**src/rtl/uart_pkg.sv**
```systemverilog
// Shared definitions for the UART echo controller: serializer state
// encodings, handy ASCII constants and baud divisors for a 12 MHz clock.
package uart_pkg;

  typedef enum logic [1:0] {
    TX_IDLE  = 2'd0,
    TX_START = 2'd1,
    TX_DATA  = 2'd2,
    TX_STOP  = 2'd3
  } tx_state_e;

  localparam int ASCII_0 = 48;
  localparam int ASCII_9 = 57;

  localparam int BAUD_DIV_9600   = 1250;
  localparam int BAUD_DIV_115200 = 104;

  // Total clock cycles one frame occupies on the line (start + data + stop).
  function automatic int frame_cycles(input int baud_div, input int data_bits);
    return (data_bits + 2) * baud_div;
  endfunction

endpackage

```
**src/rtl/uart_tx_ser.sv**
```systemverilog
// Serial transmitter: takes one character on load_i while idle and sends a
// start bit, DATA_BITS data bits LSB first and one stop bit, each held for
// BAUD_DIV clock cycles.  busy_o is high for the whole frame.
module uart_tx_ser
  import uart_pkg::*;
#(
  parameter int BAUD_DIV  = BAUD_DIV_9600,
  parameter int DATA_BITS = 8
) (
  input  logic                 clk_i,
  input  logic                 rst_i,
  input  logic                 load_i,
  input  logic [DATA_BITS-1:0] data_i,
  output logic                 tx_o,
  output logic                 busy_o
);

  localparam int CW = $clog2(BAUD_DIV);
  localparam int IW = $clog2(DATA_BITS);
  localparam logic [CW-1:0] BAUD_LAST = CW'(BAUD_DIV - 1);
  localparam logic [IW-1:0] BIT_LAST  = IW'(DATA_BITS - 1);

  tx_state_e            state_q, state_d;
  logic [CW-1:0]        cnt_q, cnt_d;
  logic [IW-1:0]        idx_q, idx_d;
  logic [DATA_BITS-1:0] shift_q, shift_d;

  // State, bit timer, data index and shift register update once per clock.
  always_ff @(posedge clk_i) begin
    if (rst_i) begin
      state_q <= TX_IDLE;
      cnt_q   <= '0;
      idx_q   <= '0;
      shift_q <= '0;
    end else begin
      state_q <= state_d;
      cnt_q   <= cnt_d;
      idx_q   <= idx_d;
      shift_q <= shift_d;
    end
  end

  // Next-state and line level; the bit timer restarts at zero on every state entry.
  always_comb begin
    state_d = state_q;
    cnt_d   = cnt_q + 1'b1;
    idx_d   = idx_q;
    shift_d = shift_q;
    tx_o    = 1'b1;
    busy_o  = 1'b1;
    unique case (state_q)
      TX_IDLE: begin
        busy_o = 1'b0;
        cnt_d  = '0;
        idx_d  = '0;
        if (load_i) begin
          shift_d = data_i;
          state_d = TX_START;
        end
      end
      TX_START: begin
        tx_o = 1'b0;
        if (cnt_q == BAUD_LAST) begin
          cnt_d   = '0;
          state_d = TX_DATA;
        end
      end
      TX_DATA: begin
        tx_o = shift_q[0];
        if (cnt_q == BAUD_LAST) begin
          cnt_d   = '0;
          shift_d = shift_q >> 1;
          if (idx_q == BIT_LAST) begin
            idx_d   = '0;
            state_d = TX_STOP;
          end else begin
            idx_d = idx_q + 1'b1;
          end
        end
      end
      TX_STOP: begin
        tx_o = 1'b1;
        if (cnt_q == BAUD_LAST) begin
          cnt_d   = '0;
          state_d = TX_IDLE;
        end
      end
      default: begin
        state_d = TX_IDLE;
        cnt_d   = '0;
      end
    endcase
  end

endmodule

```
**src/rtl/uart_echo_ctrl.sv**
```systemverilog
// Echo controller: received characters (all of them, or only MATCH_CHAR in
// MODE 1) are queued in a small FIFO and replayed on the serial line.  A
// full FIFO drops new characters and latches overflow; match_led toggles on
// every received MATCH_CHAR regardless of MODE.
module uart_echo_ctrl
  import uart_pkg::*;
#(
  parameter int                   BAUD_DIV   = BAUD_DIV_9600,
  parameter int                   DATA_BITS  = 8,
  parameter int                   FIFO_DEPTH = 4,
  parameter int                   MODE       = 0,
  parameter logic [DATA_BITS-1:0] MATCH_CHAR = DATA_BITS'(ASCII_0)
) (
  input  logic                              hwclk,
  input  logic                              rst,
  input  logic                              rx_valid,
  input  logic [DATA_BITS-1:0]              rx_data,
  output logic                              tx,
  output logic                              tx_busy,
  output logic [$clog2(FIFO_DEPTH+1)-1:0]   fifo_count,
  output logic                              overflow,
  output logic                              match_led
);

  localparam int PW   = $clog2(FIFO_DEPTH);
  localparam int CNTW = $clog2(FIFO_DEPTH + 1);
  localparam logic [CNTW-1:0] COUNT_FULL = CNTW'(FIFO_DEPTH);

  logic [DATA_BITS-1:0] mem_q [FIFO_DEPTH];
  logic [PW-1:0]        wr_ptr_q, wr_ptr_d;
  logic [PW-1:0]        rd_ptr_q, rd_ptr_d;
  logic [CNTW-1:0]      count_q, count_d;
  logic                 overflow_q, overflow_d;
  logic                 match_led_q, match_led_d;

  logic is_match, accept, fifo_full, fifo_empty, push, pop;
  logic ser_busy;

  // Accept/match decode and FIFO bookkeeping; a pop frees a slot for a push in the same cycle.
  always_comb begin
    is_match    = rx_valid && (rx_data == MATCH_CHAR);
    accept      = rx_valid && ((MODE == 0) || is_match);
    fifo_full   = (count_q == COUNT_FULL);
    fifo_empty  = (count_q == '0);
    pop         = !fifo_empty && !ser_busy;
    push        = accept && (!fifo_full || pop);
    wr_ptr_d    = wr_ptr_q;
    rd_ptr_d    = rd_ptr_q;
    count_d     = count_q;
    overflow_d  = overflow_q;
    match_led_d = match_led_q;
    if (push) begin
      wr_ptr_d = wr_ptr_q + 1'b1;
    end
    if (pop) begin
      rd_ptr_d = rd_ptr_q + 1'b1;
    end
    if (push && !pop) begin
      count_d = count_q + 1'b1;
    end else if (pop && !push) begin
      count_d = count_q - 1'b1;
    end
    if (accept && !push) begin
      overflow_d = 1'b1;
    end
    if (is_match) begin
      match_led_d = ~match_led_q;
    end
  end

  // Control registers; reset wins over any rx_valid in the same cycle.
  always_ff @(posedge hwclk) begin
    if (rst) begin
      wr_ptr_q    <= '0;
      rd_ptr_q    <= '0;
      count_q     <= '0;
      overflow_q  <= 1'b0;
      match_led_q <= 1'b0;
    end else begin
      wr_ptr_q    <= wr_ptr_d;
      rd_ptr_q    <= rd_ptr_d;
      count_q     <= count_d;
      overflow_q  <= overflow_d;
      match_led_q <= match_led_d;
    end
  end

  // Character storage; contents need no reset because the pointers define validity.
  always_ff @(posedge hwclk) begin
    if (push && !rst) begin
      mem_q[wr_ptr_q] <= rx_data;
    end
  end

  uart_tx_ser #(
    .BAUD_DIV  (BAUD_DIV),
    .DATA_BITS (DATA_BITS)
  ) u_ser (
    .clk_i  (hwclk),
    .rst_i  (rst),
    .load_i (pop),
    .data_i (mem_q[rd_ptr_q]),
    .tx_o   (tx),
    .busy_o (ser_busy)
  );

  assign tx_busy    = ser_busy;
  assign fifo_count = count_q;
  assign overflow   = overflow_q;
  assign match_led  = match_led_q;

endmodule
```
**config.mk**
```make
export PLATFORM = ihp-sg13g2
export DESIGN_NAME = uart_echo_ctrl
export DESIGN_NICKNAME = d
export VERILOG_FILES = /design/src/rtl/uart_pkg.sv /design/src/rtl/uart_tx_ser.sv /design/src/rtl/uart_echo_ctrl.sv
export SDC_FILE = /design/constraint.sdc
export NUM_CORES = 1
export LEC_CHECK = 0
export BUFFER_PORTS_ARGS = -buffer_cell sg13g2_buf_2
export CAP_MARGIN = 20
export CORE_ASPECT_RATIO = 0.5
export CORE_MARGIN = 22
export CORE_UTILIZATION = 43
export DETAILED_ROUTE_END_ITERATION = 8
export PLACE_DENSITY = 0.61
export SLEW_MARGIN = 20
export SYNTH_ARGS = -nofsm -noshare
export SYNTH_HDL_FRONTEND = slang
export SYNTH_HIERARCHICAL = 1
export SYNTH_SLANG_ARGS = --single-unit
export TNS_END_PERCENT = 30
```
**constraint.sdc**
```tcl
create_clock -name hwclk -period 3 [get_ports hwclk]
set_input_delay 0.15 -clock hwclk [delete_from_list [all_inputs] [get_ports hwclk]]
set_output_delay 0.15 -clock hwclk [all_outputs]
set_load 0.02 [all_outputs]
```
## Word-level counts from Yosys, hierarchy flattened

Memories as Yosys holds them, arrays and structs flattened. A register that Yosys moved wholly into a read port is not among the register bits.
Cells that the tools add are included.

| word-level totals | value |
|---|---|
| latch bits | 0 |
| RAM bits | 32 |
| ROM bits | 0 |
| input bits | 11 |
| output and inout bits | 7 |
| memories kept | 1 |
| logic and storage cells | 72 |
| register bits after elaboration | 33 |

Memories:

| memory | depth | width | rd ports | clocked after memory_dff | wr ports | line | text |
|---|---|---|---|---|---|---|---|
| mem_q | 4 | 8 | 1 | 1 | 1 | uart_echo_ctrl.sv:29 | `logic [DATA_BITS-1:0] mem_q [FIFO_DEPTH];` |

| cells by class | value |
|---|---|
| reduce and logical (&&, ||, !) cells | 21 |
| div/mod/pow operators | 0 |
| $add $sub $neg | 6 |
| bitwise logic cells | 1 |
| shifts and indexed selects | 0 |
| multipliers | 0 |
| equality and inequality tests | 12 |
| magnitude comparators | 0 |
| mux-type cells | 22 |

Operators by type and width:

| kind | count |
|---|---|
| case mux 11 bit (2 select lines) | 1 |
| 2-to-1 mux 8 bit | 2 |
| case mux 8 bit (2 select lines) | 1 |
| 2-to-1 mux 2 bit | 7 |
| 2-to-1 mux 3 bit | 4 |
| adder 11 x 1 -> 11 bit (second input constant) | 1 |
| equality test 11 bit (second input constant) | 1 |
| 2-to-1 mux 11 bit | 1 |
| equality test 8 x 6 -> 1 bit (second input constant) | 1 |
| inequality test 2 x 1 -> 1 bit (second input constant) | 4 |
| case mux 2 bit (4 select lines) | 1 |
| logical AND 1 bit | 7 |
| adder 3 x 1 -> 3 bit (second input constant) | 2 |
| equality test 3 bit (second input constant) | 2 |
| case mux 3 bit (2 select lines) | 1 |
| logical NOT 1 bit | 5 |
| AND reduction 5 bit | 1 |
| adder 2 x 1 -> 2 bit (second input constant) | 2 |
| equality test 2 bit (second input constant) | 2 |
| nonzero test 2 bit | 2 |
| logical NOT 3 bit | 1 |
| 2-to-1 mux 1 bit | 3 |
| AND reduction 3 bit | 1 |
| OR reduction 3 bit | 1 |
| 8 further kinds | 8 |

## Longest topological paths before layout

Gate-level depths: netlist (run 1).

| depth | value |
|---|---|
| word-level depth | 9 |
| gate-level depth with buffers | 9 |
| mapped depth without buffers | 6 |

## Modules after synthesis

Netlist (run 1), hierarchy kept.

Modules (own cells, without submodules):

| module | instances | cells an instance | sequential area each (µm²) | area an instance (µm²) |
|---|---|---|---|---|
| uart_echo_ctrl | 1 | 147 | 2106.5 | 3686.9 |
| uart_tx_ser | 1 | 162 | 1175.7 | 2605.4 |

## Worst setup path before layout (run 1)

OpenSTA, ideal clock, no wires.

| timing path | value |
|---|---|
| kind | register -> register |
| start point | reg u_ser.state_q[1] |
| end point | mem mem_q[1][0] |
| cell stages (with the launch flop) | 9 |
| period minus slack after synthesis | 1.413 ns |
| setup time | 0.122 ns |
| slack | 1.587 ns |
| data required time | 2.878 ns |
| arrival | 1.291 ns |
| path buffers | 3 |
| cell sequence | dfrbpq_1 > buf_2 > or2_1 > buf_2 > nand2b_1 > o21ai_1 > buf_4 > nor4_2 > mux2_1 |

| on the way | value |
|---|---|
| cells in the longest elaborated chain, start to end | 7 |

RTL lines:

| item | line | text |
|---|---|---|
| start: declaration | uart_tx_ser.sv:23 | `tx_state_e state_q, state_d;` |
| start signal: assignment | uart_tx_ser.sv:36 | `state_q <= state_d;` |
| logical NOT 2 bit | uart_tx_ser.sv:51 | `unique case (state_q)` |
| logical AND 1 bit | uart_echo_ctrl.sv:45 | `pop = !fifo_empty && !ser_busy;` |
| logical OR 1 bit | uart_echo_ctrl.sv:46 | `push = accept && (!fifo_full \|\| pop);` |
| logical AND 1 bit | uart_echo_ctrl.sv:46 |  |
| logical AND 1 bit | uart_echo_ctrl.sv:90 | `if (push && !rst) begin` |
| 2-to-1 mux 1 bit | uart_echo_ctrl.sv:90 |  |
| 2-to-1 mux 1 bit (not written as such) | uart_echo_ctrl.sv:91 | `mem_q[wr_ptr_q] <= rx_data;` |
| end: declaration | uart_echo_ctrl.sv:29 |  |

No other way between the ends.

## Worst setup path after layout (run 1)

| timing path | value |
|---|---|
| start point | reg u_ser.state_q[0] |
| end point | mem mem_q[1][0] |

Same word-level chain as after synthesis.

==> metrics.txt, run 1 <==
largest net degree at the start of global routing=17; post-synth cell types=38; Synth area leader=dfrbpq_1; DP Cell Count=around 390; Synth Instances=309; total power=0.00284 W; CTS Buffer Depth=2; clk slew on worst S/H paths=0.03 ns; Ant. Diodes=0; Well Taps=0; total routed wirelength=9780 microns; drt wl/cell=23.5 microns; vias in the first global route=2512; final setup fails=0; Final Cycle Share=52.2%; first-pass GRT wire length=15900 microns; post-synth top area share=a little over half; post-route setup TNS=0 ns; die width=215 microns; Crit path arrival time=1.74 ns; register area share after synthesis=52.2%; crit path max fanout=8; Core Rows=22; pre-CTS setup slack=roughly 1.5 ns; pwr dens=roughly 370 nW/um^2; hold-fix buffers at CTS=0; clock root buffer=buf_8; H-tree levels=4; Initial DRT Pass Iterations=4; Setup Buffers After CTS=0; DRC=0; Ys Warns=4; syn_area_per_cell=20.4 sq um; Post-DP HPWL=7070 microns; Post-synth top flop=dfrbpq_1; Hold WC Path Type=in2reg; Slew HR=roughly 75%; unrepaired setup endpoints after global routing=false; CTS buffer count=17; Initial Utilization=44.3%; Area Overhead vs Synth=20.5%; DRT iter0 DRCs=54; max-fanout violation count=1; Via density=~5.6; violated checks=max-fanout violations; status=finished with violations; routability cong.=0.460; via count=~2300; Leak=460 nW; share of cells above drive strength 1=12.5%; die area=27900 sq um; gr ovfl total=0; fillers=a little under 800; peak supply drop=2.82 mV; Core Region=14200 sq um; endpoints failing hold=0; Final min period=between 1.5 and 2 ns; crit start category=flop; post-route antenna net violation count=0; Top Ports=18; Slew @ Worst Pin=0.619 ns; Seq cells post-synth=67; netlist area before placement=roughly 6300 sq um; final cell count without fillers=416; fmax=639 MHz; PortBufs=17; pins over their slew limit=0; All-Layer GR Usage=5.19%; Hold Slack=0.0296 ns; max_cap viols=0; Final WS setup=1.44 ns; die height=130 microns; NumNets Final=416; CTS tree=done; antenna violations before repair=0; CP endpoint kind=flop; # resized after CTS=0; final clock skew=0.00694 ns; CP required=3.17 ns; CP Class=reg2reg; largest cells by area after synthesis=dfrbpq_1, mux2_1, mux4_1; Worst-Skew Late Latency=0.29 ns; clk sinks=67
[power breakdown]
part | total [W] | switching [W] | internal, W
sequential | 0.00146 | 0.0000624 | 0.00140
combinational | 0.000246 | 0.0000950 | 0.000151
clock | 0.00114 | 0.000327 | 0.000809
[critical path, cell delays in order (launching register included)]
cell	delay (ns)
dfrbpq_1	0.20
or2_1	0.15
nand2b_1	0.07
o21ai_1	0.21
nor4_2	0.54
mux2_1	0.28
[cell usage in the layout (no fill, tap or decap), types with 3 or more instances in the layout]
cell and n:
nor2_2 9, buf_16 16, mux4_1 8, or4_1 3
xnor2_1 10, nand2_1 19, nor3_1 8, nand3_1 12
buf_1 14, nor2b_1 12, nand4_1 5, and2_1 6
nor2_1 22, nor4_1 3, and3_1 3, buf_2 17
a21oi_1 14, a221oi_1 3, mux2_1 40, dfrbpq_1 67
or3_1 3, xor2_1 5, inv_1 23, tiehi 67
o21ai_1 7
[synthesized netlist by cell type (5+ instances only)]
library cell  instances
nand3_1              12
dfrbpq_1             67
mux4_1                8
nor2_1               22
nand4_1               5
o21ai_1               7
inv_1                10
and2_1                6
xor2_1                5
buf_1                 7
buf_2                 5
a21oi_1              14
nor2b_1              12
mux2_1               40
xnor2_1              10
nor2_2                9
nor3_1                8
nand2_1              19
[kinds of logic (layout without fill, tap and decap cells)]
kind of cell	count (synthesis)	count (layout)	share of synthesized area, %
AND/OR/NAND/NOR	119	119	18.1
AO/OA/AOI/OAI	29	29	4.70
other	2	67	0.231
XOR/XNOR	15	15	3.46
buffers and inverters	29	71	4.93
flip-flops	67	67	52.2
multiplexers	48	48	16.4
[state kept, by name (all words and copies together) (netlist names), named ones only]
signal and cells:
mem_q 32, match_led 1, fifo_count 3, u_ser/shift_q 8, wr_ptr_q 2, rd_ptr_q 2
u_ser/state_q 2, u_ser/idx_q 3, u_ser/cnt_q 11, overflow 1
[area by class of cell]
| type | count | area, sq um | share of cell area [%] |
|---|---|---|---|
| inverters | 10 | 54.4 | 0.718 |
| tie cells | 67 | 486 | 6.41 |
| flip-flops and latches | 67 | 3280 | 43.3 |
| repair buffers | 31 | 256 | 3.37 |
| clock buffers | 17 | 749 | 9.88 |
| multi-input cells | 211 | 2690 | 35.4 |
| clock inverters | 13 | 70.8 | 0.933 |
[final timing paths]
path	from	endpoint	slack, ns	cells past startpoint
worst max-delay path	u_ser/state_q[0]	mem_q[1][0]	1.44	5
worst min-delay path	rst	match_led	0.03	2
worst max register to register	u_ser/state_q[0]	mem_q[1][0]	1.44	5
worst min register to register	overflow	overflow	0.29	2
[routing by layer]
layer   vias to the layer above  GRT usage [%]  routed length [microns]
Metal4                        0         0.0673                       83
Metal2                     1010           13.1                     5430
Metal5                        -              0                        0
Metal3                       25           8.22                     4260
Metal1                     1276              -                        -
[per-stage QoR]
stage	utilization, %	instance area (sq um)
final	53.4	7580
after global routing	53.4	7580
after CTS	53.4	7580
after detailed placement	47.6	6760
after global placement	47.6	6760
after floorplan	-	6760
Power figures use the tool's default switching activity.
==> run 2: changes to the inputs <==
--- a/config.mk
+++ b/config.mk
@@ -5,6 +5,7 @@
 export SDC_FILE = /design/constraint.sdc
 export NUM_CORES = 1
 export LEC_CHECK = 0
+export ABC_AREA = 1
 export BUFFER_PORTS_ARGS = -buffer_cell sg13g2_buf_2
 export CAP_MARGIN = 20
 export CORE_ASPECT_RATIO = 0.5
==> constraint.sdc (replaced) <==
create_clock -name hwclk -period 1.6 [get_ports hwclk]
set_input_delay 0.08 -clock hwclk [delete_from_list [all_inputs] [get_ports hwclk]]
set_output_delay 0.08 -clock hwclk [all_outputs]
set_load 0.02 [all_outputs]
==> metrics.txt, run 2 <==
status=finished with violations; violated checks=max-fanout violations; Top Ports=18; max-fanout violation count=1; R2R setup slack=between 0.2 and 0.25 ns; sw frac=25.3%; register area share after synthesis=a little over half; via count=roughly 2600; Initial DRT Pass Iterations=5; Via density=5.05; power share of the combinational group=a little over a fifth; Initial Utilization=43.4%; Core Rows=22; H-tree levels=4; first-pass GRT wire length=15700 microns; CTS tree=done; post-route antenna net violation count=0; max reg flops=32; worst path buffer plus inverter count=2; max_cap viols=0; Worst path most repeated cell=o21ai_1; die area=approximately 27000 sq um; drt wl/cell=roughly 18 microns; Internal=0.00501 W; crit path max fanout=8; crit start category=flop; Hold Slack=roughly 0.021 ns; Slew HR=89.6%; gr ovfl total=0; most frequent cells in the layout=nand2_1, dfrbpq_1, tiehi; All-Layer GR Usage=5.11%; DRC=0; Crit path arrival time=1.56 ns; delay-heaviest family, CP=simple AND/OR/NAND/NOR gates; Regs by FF count=mem_q x32, u_ser/cnt_q x11, u_ser/shift_q x8; Cell Chain, Critical Path=nor2_1 -> inv_1 -> nand2_1 -> o21ai_1 -> nor2b_2 -> nand3_1 -> buf_2 -> o21ai_1; die height=around 130 microns; die width=212 microns; top post-synthesis cells by count=nand2_1, dfrbpq_1, o21ai_1; Seq cells post-synth=67; vias in the first global route=2703; Leak=440 nW; largest net degree at the start of global routing=17; Final Cycle Share=87.4%; CTS Buffer Depth=2; switching power total=0.00169 W; post-route setup TNS=0 ns; Ys Warns=4; Hold WC Path Type=in2reg; fillers=808; antenna violations before repair=0; CP endpoint kind=flop; Slew @ Worst Pin=0.262 ns; PortBufs=17; Area Overhead vs Synth=23.7%; Most flops, register=mem_q; Worst-Skew Late Latency=slightly below 0.3 ns; post-synth cell types=30; unrepaired setup endpoints after global routing=false; Clock Power Share=approximately a third; Post-DP HPWL=7040 microns; total routed wirelength=9370 microns; DRT iter0 DRCs=79; endpoints failing hold=0; fmax=715 MHz; Final min period=1.40 ns; pwr dens=896 nW/um^2; clock root buffer=buf_8; pins over their slew limit=0; syn_area_per_cell=15.7 sq um; Ant. Diodes=0; Core Region=13900 sq um; netlist area before placement=just over 6000 sq um; Synth Instances=around 390; final clock skew=just over 0.005 ns; NumNets Final=510; CTS buffer count=17; CP max stage cell=nand3_1; most frequent cell after synthesis=nand2_1; commonest non-fill, non-tap cell in the layout=nand2_1; clk sinks=67; CP required=1.76 ns; peak supply drop=61.6 mV; CP peak stage delay=0.26 ns; largest cells by area after synthesis=dfrbpq_1, nand2_1, o21ai_1; post-synth top area share=54.2%; share of cells above drive strength 1=13.5%; Well Taps=0; Seq pwr share=46.8%; routability cong.=0.476; final setup fails=0; clk slew on worst S/H paths=about 0.030 ns; Synth area leader=dfrbpq_1; CP Class=reg2reg; Post-synth top flop=dfrbpq_1
run 2: cell types whose count changed in the layout (fill, tap and decap cells not counted), sizes merged, moves of 8 or more:
cell	delta
xnor2	-9
o21ai	+36
nand2	+73
inv	+29
buf	+11
a21oi	+24
mux4	-8
mux2	-40
run 2: final timing paths:
kind	start	to	cells past startpoint
hold / removal	rx_valid	overflow	3
setup reg to reg	u_ser/state_q[0]	mem_q[1][2]	8
setup / recovery	u_ser/state_q[0]	mem_q[1][2]	8
hold reg to reg	u_ser/idx_q[1]	u_ser/idx_q[1]	2
run 2: metrics by stage:
stage	cell area, sq um	util [%]	total power (W)	setup slack (ns)	instances
detailed placement	6630	47.6	0.00458	0.152	478
global placement	6630	47.6	0.00458	0.189	478
global route	7490	53.8	0.00707	0.000741	510
floorplan	6520	-	0.00426	0.311	450
CTS	7470	53.6	0.00675	0.141	509
finish	7490	53.8	0.00671	0.201	510
run 2: cell type report:
cell class | count | area, sq um | share of cell area, %
clock inverter | 13 | 70.8 | 0.945
timing repair buffer | 43 | 367 | 4.89
clock buffer | 17 | 749 | 10.0
tie | 67 | 486 | 6.49
sequential | 67 | 3280 | 43.8
inverter | 39 | 229 | 3.05
multi-input combinational | 264 | 2300 | 30.8
run 2: kinds of logic (layout without fill, tap and decap cells):
kind of cell | count (synthesis) | after routing | share of synthesized area (%)
xor+xnor | 3 | 3 | 0.720
buf+inv | 52 | 112 | 7.44
flops | 67 | 67 | 54.2
compound gates | 89 | 89 | 13.7
other cells | 2 | 67 | 0.240
simple gates | 172 | 172 | 23.7
run 2: power by group through the flow:
stage / clock network (W) / registers (W) / logic [W]
finish: 0.00213 / 0.00314 / 0.00144
global route: 0.00224 / 0.00318 / 0.00165
CTS: 0.00217 / 0.00314 / 0.00144
detailed placement: 0 / 0.00316 / 0.00142
global placement: 0 / 0.00316 / 0.00142
floorplan: 0 / 0.00312 / 0.00114
run 2: repair_timing:
| action | CTS | global route |
|---|---|---|
| endpoints found under the setup margin | 0 | 8 |
| setup buffers | 0 | 1 |
| resized for setup | 0 | 2 |
| hold buffers | 1 | 0 |
| hold endpoints to repair | 3 | 0 |
run 2: routing by layer:
| metal | part of all wire, % | GRT usage [%] | wire (microns) | vias up |
|---|---|---|---|---|
| Metal3 | 47 | 8.67 | 4370 | 11 |
| Metal4 | 0.42 | 0 | 39 | 0 |
| Metal2 | 53 | 12.2 | 4950 | 1090 |
| Metal1 | - | - | - | 1476 |
| Metal5 | 0 | 0 | 0 | - |
run 2: tightest hold or removal path: stages:
cell,delay (ns)
buf_2,0.08
nand3_1,0.06
a21oi_1,0.05
==> run 3: changes to the inputs <==
--- a/config.mk
+++ b/config.mk
@@ -8,7 +8,6 @@
 export ABC_AREA = 1
 export BUFFER_PORTS_ARGS = -buffer_cell sg13g2_buf_2
 export CAP_MARGIN = 20
-export CORE_ASPECT_RATIO = 0.5
 export CORE_MARGIN = 22
 export CORE_UTILIZATION = 43
 export DETAILED_ROUTE_END_ITERATION = 8
==> metrics.txt, run 3 (synthesis gave the netlist of run 2 again) <==
Post-DP HPWL=just over 7000 microns; max_cap viols=0; post-route antenna net violation count=0; Worst-Skew Late Latency=0.33 ns; CP endpoint kind=flop; routability cong.=0.488; violated checks=max-fanout violations; CTS tree=done; pins over their slew limit=0; DP Cell Count=around 480; antenna violations before repair=0; CP Class=reg2reg; Top Ports=18; largest net degree at the start of global routing=17; crit start category=flop; Slew HR=about nine tenths; crit path max fanout=7; Slew @ Worst Pin=0.269 ns; R2R setup slack=0.16 ns; commonest non-fill, non-tap cell in the layout=nand2_1; DRT iter0 DRCs=roughly 110; Area Overhead vs Synth=19.3%; pwr dens=810 nW/um^2; Setup Buffers After CTS=0; status=finished with violations; clock root buffer=buf_4; Final Cycle Share=90.0%; max-fanout violation count=1; Hold Slack=0.0119 ns; Core Region=around 14000 sq um; fmax=694 MHz; All-Layer GR Usage=under 10%; Initial DRT Pass Iterations=4; clk slew on worst S/H paths=0.03 ns; Most flops, register=mem_q; endpoints failing hold=0; Core Rows=31; first-pass GRT wire length=15000 microns; clk sinks=67; Final Util=52.2%; gr ovfl total=0; via count=2617; total routed wirelength=a little over 9000 microns; pre-CTS setup slack=0.177 ns; most frequent cells in the layout=nand2_1, dfrbpq_1, tiehi; max reg flops=32; DRC=0; share of cells above drive strength 1=a little over an eighth; vias in the first global route=2596; Well Taps=0; CTS buffer count=17; peak supply drop=8.37 mV; unrepaired setup endpoints after global routing=false; NumNets Final=just over 500; Final min period=around 1.4 ns; post-route setup TNS=0 ns; final setup fails=0; CP required=1.82 ns; PortBufs=17; Leak=443 nW; Regs by FF count=mem_q x32, u_ser/cnt_q x11, u_ser/shift_q x8; final cell count without fillers=516; H-tree levels=4; die area=26400 sq um; Via density=5.07; die height=163 microns; drt wl/cell=17.9 microns; CTS Buffer Depth=2; final clock skew=roughly 0.0038 ns; Hold WC Path Type=in2reg; die width=about 160 microns; Ant. Diodes=0; Final WS setup=0.159 ns; Crit path arrival time=1.66 ns; Initial Utilization=43.7%
-- run 3: cell types whose count changed in the layout (fill, tap and decap cells not counted), sizes merged --
cell	previous run	this run
dlygate4sd3	1	7
-- run 3: worst paths after layout --
| path | startpoint | end | cells after the start |
|---|---|---|---|
| setup / recovery | u_ser/state_q[1] | u_ser/shift_q[0] | 12 |
| setup reg to reg | u_ser/state_q[1] | u_ser/shift_q[0] | 12 |
| hold / removal | rx_data[4] | mem_q[1][4] | 3 |
| hold reg to reg | u_ser/idx_q[2] | u_ser/idx_q[2] | 2 |
-- run 3: through the flow --
| stage | instance area (sq um) | total power, W |
|---|---|---|
| detailed placement | 6640 | 0.00459 |
| finish | 7220 | 0.00585 |
| floorplan | 6520 | 0.00426 |
| global route | 7220 | 0.00617 |
| global placement | 6640 | 0.00457 |
| CTS | 7200 | 0.00588 |
-- run 3: cell type report --
cell class                      count  area (sq um)
Clock buffer                       17           392
Clock inverter                     13          70.8
Fill cell                         815          6620
Inverter                           39           229
Multi-Input combinational cell    264          2300
Sequential cell                    67          3280
Tie cell                           67           486
Timing Repair Buffer               49           457
-- run 3: what timing repair did --
action	CTS	global route
hold buffers	6	1
endpoints found under the hold margin	11	1
resized for setup	0	0
-- run 3: layer usage --
metal,GRT usage (%),up-vias,wire (microns)
Metal5,0,-,0
Metal4,0,0,158
Metal2,12.5,1099,5090
Metal3,8.17,25,4010
Metal1,-,1493,-
-- run 3: worst max-delay path, cell delays in order (launching register included) --
cell      delay [ns]
dfrbpq_1        0.21
nor2_1          0.12
inv_1           0.12
inv_1           0.07
nand2_2         0.09
inv_1           0.08
nand2b_1        0.10
nand2_2         0.08
nor2_2          0.14
buf_1           0.17
nand2_2         0.06
nand2_1         0.05
nor2_2          0.03
-- run 3: power breakdown --
part	total [W]	switching, W	internal (W)
clock	0.00127	0.000489	0.000777
sequential	0.00313	0.000183	0.00294
combinational	0.00145	0.000906	0.000545
